[config.mk]
export PLATFORM = ihp-sg13g2
export DESIGN_NAME = oam_dma_ctrl
export DESIGN_NICKNAME = d
export VERILOG_FILES = /design/src/rtl/nes_dma_pkg.sv /design/src/rtl/oam_dma_ctrl.sv
export SDC_FILE = /design/constraint.sdc
export NUM_CORES = 1
export LEC_CHECK = 0
export ABC_AREA = 1
export BUFFER_PORTS_ARGS = -buffer_cell sg13g2_buf_2
export CORE_UTILIZATION = 45
export CTS_CLUSTER_DIAMETER = 100
export DETAILED_ROUTE_END_ITERATION = 8
export PLACE_DENSITY = 0.78
export SLEW_MARGIN = 40
export SYNTH_ARGS = -nofsm -noshare
export SYNTH_HDL_FRONTEND = slang
export SYNTH_SLANG_ARGS = --single-unit
[constraint.sdc]
create_clock -name clk -period 2.5 [get_ports clk]
set_clock_uncertainty 0.2 [all_clocks]
set_input_delay 0.125 -clock clk [delete_from_list [all_inputs] [get_ports clk]]
set_output_delay 0.125 -clock clk [all_outputs]
set_load 0.05 [all_outputs]
[src/rtl/nes_dma_pkg.sv]
// Shared types and constants for the NES sprite (OAM) DMA engine.
package nes_dma_pkg;

  typedef enum logic [1:0] {IDLE, ALIGN, READ, WRITE} dma_state_t;

  localparam logic [15:0] OAM_DMA_REG = 16'h4014;
  localparam int          OAM_XFER_BYTES = 256;

endpackage

[src/rtl/oam_dma_ctrl.sv]
// Sprite DMA: a CPU write to $4014 stalls the CPU and copies one WRAM page into OAM.
// Optional OAM_DMA_ODD_ALIGN_EN adds a second align cycle when triggered on an odd clock.
module oam_dma_ctrl
  import nes_dma_pkg::*;
#(
  parameter logic [15:0] DMA_REG_ADDR = OAM_DMA_REG,
  parameter int          OAM_BYTES    = OAM_XFER_BYTES
) (
  input  logic        clk,
  input  logic        reset,
  input  logic [15:0] cpu_addr,
  input  logic [7:0]  cpu_data,
  input  logic        cpu_r_nw,
  input  logic [7:0]  wram_rdata,
  output logic [15:0] mem_addr,
  output logic        mem_r_nw,
  output logic        cpu_rdy,
  output logic        oam_dma,
  output logic [7:0]  oam_addr,
  output logic [7:0]  oam_data,
  output logic        oam_we
);

  localparam logic [7:0] LAST_IDX = 8'(OAM_BYTES - 1);

  dma_state_t state_q;
  logic [7:0] page_q, idx_q;
  logic       cpu_rdy_q, oam_dma_q, oam_we_q;
  logic [7:0] oam_addr_q, oam_data_q;
  logic       trig;

  assign trig = (cpu_addr == DMA_REG_ADDR) && !cpu_r_nw;

`ifdef OAM_DMA_ODD_ALIGN_EN
  logic parity_q, extra_q;

  always_ff @(posedge clk) begin
    if (reset) parity_q <= 1'b0;
    else       parity_q <= ~parity_q;
  end
`endif

  always_ff @(posedge clk) begin
    if (reset) begin
      state_q    <= IDLE;
      page_q     <= 8'h00;
      idx_q      <= 8'h00;
      cpu_rdy_q  <= 1'b1;
      oam_dma_q  <= 1'b0;
      oam_we_q   <= 1'b0;
      oam_addr_q <= 8'h00;
      oam_data_q <= 8'h00;
`ifdef OAM_DMA_ODD_ALIGN_EN
      extra_q    <= 1'b0;
`endif
    end else begin
      oam_we_q <= 1'b0;
      case (state_q)
        IDLE: if (trig) begin
          page_q    <= cpu_data;
          idx_q     <= 8'h00;
          cpu_rdy_q <= 1'b0;
          oam_dma_q <= 1'b1;
          state_q   <= ALIGN;
`ifdef OAM_DMA_ODD_ALIGN_EN
          extra_q   <= parity_q;
`endif
        end
        ALIGN: begin
`ifdef OAM_DMA_ODD_ALIGN_EN
          if (extra_q) extra_q <= 1'b0;
          else         state_q <= READ;
`else
          state_q <= READ;
`endif
        end
        READ: state_q <= WRITE;
        WRITE: begin
          // WRAM data for the READ-cycle address is valid now.
          oam_addr_q <= idx_q;
          oam_data_q <= wram_rdata;
          oam_we_q   <= 1'b1;
          idx_q      <= idx_q + 8'h01;
          if (idx_q == LAST_IDX) begin
            state_q   <= IDLE;
            cpu_rdy_q <= 1'b1;
            oam_dma_q <= 1'b0;
          end else begin
            state_q <= READ;
          end
        end
        default: state_q <= IDLE;
      endcase
    end
  end

  // Address mux is the only combinational path through the block.
  assign mem_addr = (state_q == IDLE) ? cpu_addr : {page_q, idx_q};
  assign mem_r_nw = (state_q == IDLE) ? cpu_r_nw : 1'b1;

  assign cpu_rdy  = cpu_rdy_q;
  assign oam_dma  = oam_dma_q;
  assign oam_addr = oam_addr_q;
  assign oam_data = oam_data_q;
  assign oam_we   = oam_we_q;

endmodule

==> qor.txt, run 1 <==
Placed cell areas -> 4330 µm²
Count of cell types in the netlist -> 19
Area share of and/or/nand/nor cells after synthesis -> 18.1%
GRT overflow -> 0
CP Launch Type -> flip-flop
Crit path launch -> state_q[1]$_SDFFE_PP0P_
Max Clk Rate -> 595 MHz
Mean area per synthesized cell -> 14.5 µm²
CP arrival -> 1.35 ns
TritonCTS clock tree -> built
Required time of the worst setup path -> 2.17 ns
Combinational family with the most area after synthesis -> compound AO/OA/AOI/OAI gates
Total track usage -> 7.56%
Max-fanout violation count -> 0
Antenna violations before repair -> 0
Core area -> 7220 µm²
Slew @ Worst Pin -> 0.283 ns
Worst r2r src -> state_q[0]$_SDFFE_PP0P_
Maxcap violations -> 0
Tcrit/Tclk final -> 67.2%
Routability Congestion -> 0.479
Clock root buffer -> buf_4
H-tree level count -> 3
Avg Vias per Cell -> 5.14
Layout cell share with drive strength beyond 1 -> 22.1%
Die Ht -> 122 µm
Proportion of synthesized area in mux cells -> 0%
Final #Nets -> 410
Die X -> 122 µm
Vias in the first global route -> 1960
Number of diodes -> 0
Routed Antenna Nets -> 0
Initial DRC Count -> 71
Max Slew Vio Count -> 0
Final setup TNS -> 0 ns
Die area -> 15000 µm²
Global-route wire length before repair -> 12.2 mm
Hold Path Origin -> cpu_addr[5]
Clk sinks -> 37
Post-DP HPWL -> 6.13 mm
RSZ-0062 raised after global routing -> false
Ys Warns -> 1
Setup violations, final -> 0
Synthesized area -> 3430 µm²
Post-synthesis share of cell area spent on xor and xnor gates -> 0%
Leak Pwr -> 178 nW
Slew margin rel. -> 88.7%
Largest net degree at the start of global routing -> 9
Hold Vio Cnt, Final -> 0
Drt pass-1 iters -> 4
Fin worst setup slack -> 0.820 ns
Pwr/cell area -> 247 nW/µm²
DRC -> 0
Complex-gate fraction of the synthesized area -> 19.6%
Routed WL per cell -> 20.8 µm
Filler cells -> 395
Post-CTS Setup Bufs -> 0
Yosys reg bits -> 37
R2R cell count -> 6
Hold Path Depth -> 6
CP Class -> flip-flop to output pin
Count of buffers from port buffering -> 70
DP Worst Slack -> 0.972 ns
DRT Wirelength -> 7.81 mm
Mapped Cells -> 236
Worst skew pair latency -> 0.23 ns
Clk slew on worst S/H paths -> 0.04 ns
Crit path max fanout -> 8
Worst vdd ir -> 1900 µV
Status -> finished, final reports clean
N_taps -> 0
I/O Pins -> 71
Routed vias -> 1934
CP Capture Type -> output pin
Worst min-delay path class -> primary input to flip-flop
Synthesis-to-layout area growth -> 38.6%
# rows -> 22
Util after Layout -> 65.8%
Sequential area share after synthesis -> 52.9%
Crit path time final -> 1.68 ns
CTS Buffer Depth -> 2
Starting Density -> 47.5%
Final Instance Area -> 4750 µm²
Num CTS Buffers -> 9
==> final timing paths <==
check / end / slack (ns)
max reg2reg: idx_q[6]$_SDFFE_PP0P_ / 1.06
min: state_q[0]$_SDFFE_PP0P_ / 0.02
min reg2reg: oam_data[6]$_SDFFE_PP0P_ / 0.09
max: mem_addr[12] / 0.82
==> placed cells by master (no fill, tap or decap), drive strengths merged <==
| cell type | synthesis | layout |
|---|---|---|
| and2 | 1 | 1 |
| nand2 | 29 | 29 |
| buf | 13 | 97 |
| o21ai | 39 | 39 |
| nand4 | 1 | 1 |
| dlygate4sd3 | 0 | 17 |
| nor2b | 2 | 2 |
| nand2b | 2 | 2 |
| inv | 35 | 38 |
| nor2 | 20 | 20 |
| nor3 | 3 | 3 |
| tiehi | 1 | 37 |
| a21oi | 35 | 35 |
| nand3 | 18 | 18 |
| dfrbpq | 37 | 37 |
==> area by class of cell <==
| type | count | area (µm²) | area share [%] |
|---|---|---|---|
| Tie cell | 37 | 269 | 5.65 |
| Timing Repair Buffer | 105 | 1040 | 21.9 |
| Clock inverter | 3 | 16.3 | 0.344 |
| Clock buffer | 9 | 131 | 2.75 |
| Inverter | 35 | 191 | 4.01 |
| Multi-Input combinational cell | 150 | 1290 | 27.2 |
| Sequential cell | 37 | 1810 | 38.1 |
==> per-stage QoR <==
step                      hold slack, ns  cells  total power [mW]
after floorplan                   0.0390    272             0.852
after global placement            0.0730    347             0.888
after detailed placement          0.0786    347             0.889
after CTS                        0.00768    376              1.18
after global routing              0.0596    376              1.21
final                             0.0176    376              1.17
==> registers in the layout, indices dropped and copies added (netlist names) <==
| register | count |
|---|---|
| state_q | 2 |
| oam_addr | 8 |
| oam_data | 8 |
| oam_we | 1 |
| page_q | 8 |
| idx_q | 8 |
| cpu_rdy | 1 |
| oam_dma | 1 |
==> critical path, cell delays in order (launching register included) <==
cell,delay (ns)
dfrbpq_1,0.20
nor2_2,0.10
buf_1,0.15
buf_1,0.18
buf_1,0.19
nand2_1,0.08
o21ai_1,0.05
buf_2,0.18
==> per-layer routing <==
metal / vias up / global-route usage, % / routed length [µm]
Metal1: 1040 / - / -
Metal2: 856 / 20.1 / 4170
Metal3: 38 / 11.1 / 3350
Metal4: 0 / 0.160 / 279
Metal5: - / 0 / 0
==> repair_timing <==
item	CTS	global route
resized for setup	0	0
endpoints found under the hold margin	18	0
hold buffers	17	0
==> synth_stat cells (all sizes together) <==
cell type,instances,area share [%]
nand2,29,6.1
nand4,1,0.32
nand3,18,4.8
a21oi,35,9.3
tiehi,1,0.21
buf,13,3.7
nor2b,2,0.53
and2,1,0.26
o21ai,39,10
nor3,3,1.0
nand2b,2,0.53
nor2,20,4.6
inv,35,5.6
dfrbpq,37,53
==> where the power goes <==
part | total (mW) | switching (mW) | internal, mW
registers | 0.796 | 0.000000679 | 0.796
logic | 0.101 | 0.0585 | 0.0425
clock network | 0.275 | 0.140 | 0.135
==> cells by family after synthesis <==
logic type             Yosys count
AOI/OAI and AO/OA               74
buffers and inverters           48
DFF                             37
other                            1
and+or+nand+nor                 76
Power figures use the tool's default switching activity.
==> inputs of run 2 (changes only) <==
--- a/config.mk
+++ b/config.mk
@@ -5,12 +5,12 @@
 export SDC_FILE = /design/constraint.sdc
 export NUM_CORES = 1
 export LEC_CHECK = 0
-export ABC_AREA = 1
+export ABC_AREA = 0
 export BUFFER_PORTS_ARGS = -buffer_cell sg13g2_buf_2
 export CORE_UTILIZATION = 45
 export CTS_CLUSTER_DIAMETER = 100
 export DETAILED_ROUTE_END_ITERATION = 8
-export PLACE_DENSITY = 0.78
+export PLACE_DENSITY = 0.77
 export SLEW_MARGIN = 40
 export SYNTH_ARGS = -nofsm -noshare
 export SYNTH_HDL_FRONTEND = slang
==> constraint.sdc (replaced) <==
create_clock -name clk -period 1.72 [get_ports clk]
set_clock_uncertainty 0.2 [all_clocks]
set_input_delay 0.086 -clock clk [delete_from_list [all_inputs] [get_ports clk]]
set_output_delay 0.086 -clock clk [all_outputs]
set_load 0.05 [all_outputs]
==> qor.txt, run 2 <==
Status -> finished, final reports clean
Max Clk Rate -> 690 MHz
N_taps -> 0 (unchanged)
Routed WL per cell -> 22.8 µm (+9.8%)
Net Sw Frac -> 16.4% (-0.56 points)
Critical Path Slowest Stage Cell -> dfrbpq_1
Combinational family with the most area after synthesis -> simple AND/OR/NAND/NOR gates
Area share of and/or/nand/nor cells after synthesis -> 20.7% (+2.6 points)
Final #Nets -> 382 (-6.8%)
CP arrival -> 1.16 ns (-0.19 ns)
Internal power -> 1.42 mW (+46%)
Required time of the worst setup path -> 1.43 ns (-0.74 ns)
Routability Congestion -> 0.492 (+2.8%)
Clk sinks -> 37 (unchanged)
Ys Warns -> 1 (unchanged)
Die X -> 125 µm (+2.2%)
Top-count cell post-synth -> dfrbpq_1
Worst vdd ir -> 2000 µV (+4.9%)
Slew margin rel. -> 91.5% (+2.8 points)
CP Capture Type -> output pin
Drt pass-1 iters -> 4 (unchanged)
Synthesis-to-layout area growth -> 32.5%
DP Worst Slack -> 0.323 ns (-0.649 ns)
Mapped Cells -> 210 (-11%)
Crit path max fanout -> 8 (unchanged)
Slew @ Worst Pin -> 0.213 ns (-0.0701 ns)
Max-fanout violation count -> 0 (unchanged)
Most frequent cells in the layout -> buf_2 (70), dfrbpq_1 (37), tiehi (37)
GRT overflow -> 0 (unchanged)
Crit path time final -> 1.45 ns
Leak Pwr -> 213 nW (+20%)
Mean area per synthesized cell -> 17.4 µm² (+20%)
I/O Pins -> 71 (unchanged)
Post-synthesis share of cell area spent on xor and xnor gates -> 1.59% (+1.6 points)
Wire length on Metal3 -> 3.24 mm (-3.3%)
Yosys top cell area share -> 49.7% (-3.2 points)
Final setup TNS -> 0 ns (unchanged)
H-tree level count -> 3 (unchanged)
Worst skew pair latency -> 0.22 ns (about the same)
Worst min-delay path class -> primary input to flip-flop
Largest net degree at the start of global routing -> 9 (unchanged)
Clock power frac -> 23.2% (-0.3 points)
Avg Vias per Cell -> 5.42 (+5.4%)
Filler cells -> 406 (+2.8%)
Post-DP HPWL -> 6.13 mm (about the same)
CTS Hold Buffers Added -> 17 (unchanged)
P_sw -> 0.277 mW (+40%)
Maxcap violations -> 0 (unchanged)
Tcrit/Tclk final -> 84.3%
Post-CTS Setup Bufs -> 0 (unchanged)
Routed Antenna Nets -> 0 (unchanged)
Max layer used -> Metal5
# rows -> 23 (+4.5%)
Setup violations, final -> 0 (unchanged)
Number of diodes -> 0 (unchanged)
CP Class -> flip-flop to output pin
Worst hold slack -> 0.0163 ns (-0.00126 ns)
Total track usage -> 7.29% (-0.27 points)
Cell breakdown of the critical path -> nor2_2 -> buf_1 -> mux2_2 -> buf_2
Hold Vio Cnt, Final -> 0 (unchanged)
Global-route wire length before repair -> 12.6 mm (+2.9%)
Clock root buffer -> buf_4
Power Total -> 1.70 mW (+45%)
Most common cell after layout, fill and taps aside -> buf_2
Antenna violations before repair -> 0 (unchanged)
CP peak stage delay -> 0.25 ns (+0.05 ns)
Sequential area share after synthesis -> 49.7% (-3.2 points)
Fin worst setup slack -> 0.270 ns (-0.551 ns)
RSZ-0062 raised after global routing -> false
TritonCTS clock tree -> built
Starting Density -> 46.8% (-0.71 points)
DRC -> 0 (unchanged)
DRT Wirelength -> 7.94 mm (+1.6%)
Routed vias -> 1887 (-2.4%)
Die Ht -> 125 µm (+2.2%)
Clk slew on worst S/H paths -> 0.04 ns (about the same)
Synth area leaders -> dfrbpq_1 (50%), a21oi_1 (8.2%), nand2_1 (7.0%)
Proportion of synthesized area in mux cells -> 7.51% (+7.5 points)
Complex-gate fraction of the synthesized area -> 12.3% (-7.3 points)
Flop pwr share -> 68.2% (+0.3 points)
Post-synth top flop -> dfrbpq_1
CTS Buffer Depth -> 2 (unchanged)
Num CTS Buffers -> 9 (unchanged)
Max Slew Vio Count -> 0 (unchanged)
Synth top cells by count -> dfrbpq_1 (37), nand2_1 (35), a21oi_1 (33), o21ai_1 (15), mux2_1 (14)
Synthesized area -> 3650 µm² (+6.4%)
CTS resizes -> 0 (unchanged)
Core area -> 7800 µm² (+8.0%)
Initial DRC Count -> 95 (+34%)
Count of cell types in the netlist -> 29 (+10)
Detail Route Metal4 WL -> 208 µm (-25%)
Die area -> 15600 µm² (+4.5%)
Count of buffers from port buffering -> 70 (unchanged)
Vias in the first global route -> 1964 (+0.20%)
Layout cell share with drive strength beyond 1 -> 23.9% (+1.8 points)
Gate power share -> 8.5% (about the same)
Yosys reg bits -> 37 (unchanged)
CP Launch Type -> flip-flop
WL Metal2 -> 4.47 mm (+7.0%)
Cell taking the most area after synthesis -> dfrbpq_1
Pwr/cell area -> 351 nW/µm² (+42%)
==> run 2: cell count changes in the layout (fill, tap and decap cells not counted), moves of 3 or more <==
cell,before,now
and4_1,0,3
xnor2_1,0,3
inv_1,38,7
nor3_1,2,6
nor2_1,17,9
nand3_1,18,3
nand4_1,1,12
mux2_1,0,14
nand2_1,29,35
o21ai_1,39,15
and2_1,1,4
==> run 2: kinds of logic (layout without fill, tap and decap cells) <==
kind of cell | Yosys count | count (layout)
AO/OA/AOI/OAI | 49 | 49
XOR/XNOR | 4 | 4
buffers and inverters | 20 | 122
flip-flops | 37 | 37
multiplexers | 15 | 15
other | 1 | 37
AND/OR/NAND/NOR | 84 | 84
==> run 2: final timing paths <==
kind | startpoint | depth (start not counted) | endpoint | slack [ns]
max reg2reg | state_q[1]$_SDFFE_PP0P_ | 5 | oam_dma$_SDFFE_PP0P_ | 0.31
min reg2reg | cpu_rdy$_SDFFE_PP1P_ | 2 | cpu_rdy$_SDFFE_PP1P_ | 0.10
max | state_q[1]$_SDFFE_PP0P_ | 4 | mem_addr[9] | 0.27
min | cpu_addr[3] | 5 | state_q[0]$_SDFFE_PP0P_ | 0.02
==> run 2: through the flow <==
| step | instances | area (µm²) | util (%) |
|---|---|---|---|
| 6_report | 348 | 4840 | 62.0 |
| 5_1_grt | 348 | 4840 | 62.0 |
| 4_1_cts | 348 | 4840 | 62.0 |
| 3_5_place_dp | 319 | 4410 | 56.5 |
| 3_3_place_gp | 319 | 4410 | 56.5 |
| 2_1_floorplan | 246 | 3910 | - |
==> run 2: critical path, delay by kind of cell (launching register included) <==
kind,cells,cell delay (ns)
buf+inv,2,0.35
simple gates,1,0.12
mux,1,0.23
flops,1,0.25
==> run 2: area by class of cell <==
| cell class | count | area, µm² | area share, % |
|---|---|---|---|
| Clock inverter | 3 | 16.3 | 0.338 |
| Timing Repair Buffer | 106 | 1050 | 21.7 |
| Tie cell | 37 | 269 | 5.55 |
| Inverter | 4 | 21.8 | 0.450 |
| Clock buffer | 9 | 131 | 2.70 |
| Multi-Input combinational cell | 152 | 1530 | 31.7 |
| Sequential cell | 37 | 1810 | 37.5 |
==> run 2: power groups by stage <==
stage          Sequential, mW  Clock (mW)  Combinational [mW]
2_1_floorplan            1.17           0              0.0672
3_3_place_gp             1.17           0               0.117
3_5_place_dp             1.17           0               0.119
4_1_cts                  1.16       0.402               0.143
5_1_grt                  1.16       0.443               0.155
6_report                 1.16       0.394               0.145
==> run 2: layer usage <==
metal,vias to the layer above,global-route usage [%]
Metal5,-,0
Metal4,2,0
Metal3,45,10.8
Metal2,842,19.4
Metal1,998,-
==> inputs of run 3 (changes only) <==
==> constraint.sdc (replaced) <==
create_clock -name clk -period 1.47 [get_ports clk]
set_clock_uncertainty 0.2 [all_clocks]
set_input_delay 0.0735 -clock clk [delete_from_list [all_inputs] [get_ports clk]]
set_output_delay 0.0735 -clock clk [all_outputs]
set_load 0.05 [all_outputs]
==> qor.txt, run 3 (synthesized netlist as in run 2, its figures left out) <==
Status -> finished, final reports clean
Core area -> 7800 µm² (unchanged)
Max Clk Rate -> 731 MHz
Delay-heaviest family, CP -> buffers and inverters
Fin cells -> 356 (+2.3%)
Crit path max fanout -> 2 (-6)
Largest net degree at the start of global routing -> 9 (unchanged)
Global-route wire length before repair -> 12.8 mm (+1.7%)
# rows -> 23 (unchanged)
DRT Wirelength -> 8.14 mm (+2.6%)
Worst skew pair latency -> 0.22 ns (about the same)
CTS Buffer Depth -> 2 (unchanged)
Setup violations, final -> 0 (unchanged)
R2R cell count -> 6 (+1)
H-tree level count -> 3 (unchanged)
Fin worst setup slack -> 0.103 ns (-0.167 ns)
Num CTS Buffers -> 9 (unchanged)
Synthesis-to-layout area growth -> 35.2%
Vias in the first global route -> 1972 (+0.41%)
Die X -> 125 µm (unchanged)
Clk sinks -> 37 (unchanged)
CP arrival -> 1.26 ns (+0.10 ns)
Clk slew on worst S/H paths -> 0.04 ns (about the same)
Die area -> 15600 µm² (unchanged)
Leak Pwr -> 204 nW (-4.4%)
RSZ-0062 raised after global routing -> false
Pwr/cell area -> 404 nW/µm² (+15%)
CP Launch Type -> primary input
Final #Nets -> 390 (+2.1%)
Post-DP HPWL -> 6.16 mm (+0.42%)
Worst r2r src -> state_q[1]$_SDFFE_PP0P_
GRT overflow -> 0 (unchanged)
Max Slew Vio Count -> 0 (unchanged)
Worst min-delay path class -> primary input to flip-flop
Number of diodes -> 0 (unchanged)
Routed Antenna Nets -> 0 (unchanged)
Initial DRC Count -> 67 (-29%)
Crit path to -> state_q[0]$_SDFFE_PP0P_
Final setup TNS -> 0 ns (unchanged)
DP Worst Slack -> 0.112 ns (-0.211 ns)
DRC -> 0 (unchanged)
R2R Setup Slk -> 0.13 ns (-0.18 ns)
Critical Path Slowest Stage Cell -> dlygate4sd3_1
CP Capture Type -> flip-flop
Hold Vio Cnt, Final -> 0 (unchanged)
Antenna violations before repair -> 0 (unchanged)
Starting Density -> 46.8% (unchanged)
Required time of the worst setup path -> 1.37 ns (-0.06 ns)
Routed WL per cell -> 22.9 µm (+0.25%)
N_taps -> 0 (unchanged)
I/O Pins -> 71 (unchanged)
Routability Congestion -> 0.491 (-0.26%)
Most common cell after layout, fill and taps aside -> buf_2
CP peak stage delay -> 0.38 ns (+0.13 ns)
P_sw -> 0.329 mW (+19%)
Die Ht -> 125 µm (unchanged)
Clock root buffer -> buf_4
Count of buffers from port buffering -> 70 (unchanged)
Clock power frac -> 23.4% (+0.2 points)
Worst hold slack -> 0.0373 ns (+0.0210 ns)
Cell breakdown of the critical path -> dlygate4sd3_1 -> buf_2 -> nor2b_1 -> and3_1 -> dlygate4sd3_1 -> a21oi_1 -> nor3_1
Power Total -> 1.99 mW (+17%)
Max-fanout violation count -> 0 (unchanged)
Slew @ Worst Pin -> 0.267 ns (+0.0541 ns)
Flop pwr share -> 68.0% (-0.2 points)
Tcrit/Tclk final -> 93.0%
Most frequent cells in the layout -> buf_2 (75), tiehi (37), nand2_1 (35), dfrbpq_1 (35), a21oi_1 (33)
Maxcap violations -> 0 (unchanged)
Reg2reg end -> page_q[1]$_SDFFE_PP0P_
Routed vias -> 1902 (+0.79%)
Net Sw Frac -> 16.5% (+0.19 points)
Gate power share -> 8.6% (about the same)
WP buf/inv -> 3 (+1)
Crit path launch -> cpu_addr[5]
CP Class -> primary input to flip-flop
Total track usage -> 7.37% (+0.079 points)
CP Depth -> 7 (+3)
Most used cell, CP -> dlygate4sd3_1
Worst vdd ir -> 3260 µV (+63%)
Layout cell share with drive strength beyond 1 -> 25.6% (+1.7 points)
Avg Vias per Cell -> 5.34 (-1.5%)
Drt pass-1 iters -> 4 (unchanged)
Internal power -> 1.66 mW (+17%)
TritonCTS clock tree -> built
Slew margin rel. -> 89.4% (-2.2 points)
Crit path time final -> 1.37 ns
Placed Instances -> 322 (+0.94%)
run 3: cell count changes in the layout (fill, tap and decap cells not counted):
cell           delta
buf_4             +1
dfrbpq_1          -2
dlygate4sd3_1     +2
dfrbpq_2          +2
buf_2             +5
run 3: power groups by stage:
stage	clock [mW]	sequential (mW)	combinational [mW]
global placement	0	1.37	0.138
detailed placement	0	1.37	0.140
finish	0.466	1.35	0.171
CTS	0.481	1.35	0.170
floorplan	0	1.37	0.0786
global route	0.527	1.35	0.183
run 3: layout make-up:
class / instances / area [µm²]
fillers: 416 / 2870
flip-flops and latches: 37 / 1820
multi-input cells: 152 / 1530
repair buffers: 114 / 1140
tie cells: 37 / 269
clock buffers: 9 / 131
inverters: 4 / 21.8
clock inverters: 3 / 16.3
run 3: per-layer routing:
layer   GRT usage (%)  up-vias  wire length, µm
Metal5              0        -                0
Metal4              0        0              235
Metal3           10.1       50             3220
Metal2           20.8      839             4690
Metal1              -     1013                -
run 3: stage by stage:
step | utilization (%) | cell area (µm²)
global route | 63.2 | 4930
CTS | 62.8 | 4900
global placement | 56.8 | 4440
detailed placement | 56.8 | 4440
floorplan | - | 3910
finish | 63.2 | 4930
run 3: worst min-delay path by stage:
stage / startpoint / endpoint / depth (start not counted)
3_3_place_gp: wram_rdata[3] / oam_data[3]$_SDFFE_PP0P_ / 3
5_1_grt: cpu_addr[7] / state_q[0]$_SDFFE_PP0P_ / 5
2_1_floorplan: wram_rdata[0] / oam_data[0]$_SDFFE_PP0P_ / 2
3_5_place_dp: wram_rdata[5] / oam_data[5]$_SDFFE_PP0P_ / 3
6_report: cpu_addr[13] / state_q[0]$_SDFFE_PP0P_ / 5
4_1_cts: cpu_addr[7] / state_q[0]$_SDFFE_PP0P_ / 5
run 3: worst reg2reg max path: cells and delay by family (launching register included):
kind | cells | stage delay [ns]
AND/OR/NAND/NOR | 2 | 0.29
AO/OA/AOI/OAI | 2 | 0.22
flip-flops | 1 | 0.22
buffers and inverters | 2 | 0.28
run 3: what timing repair did:
item	CTS	global route
pin swaps	0	1
hold buffers	19	0
resized for setup	2	5
setup buffers	0	3
setup endpoints to repair	3	16
hold endpoints to repair	25	0
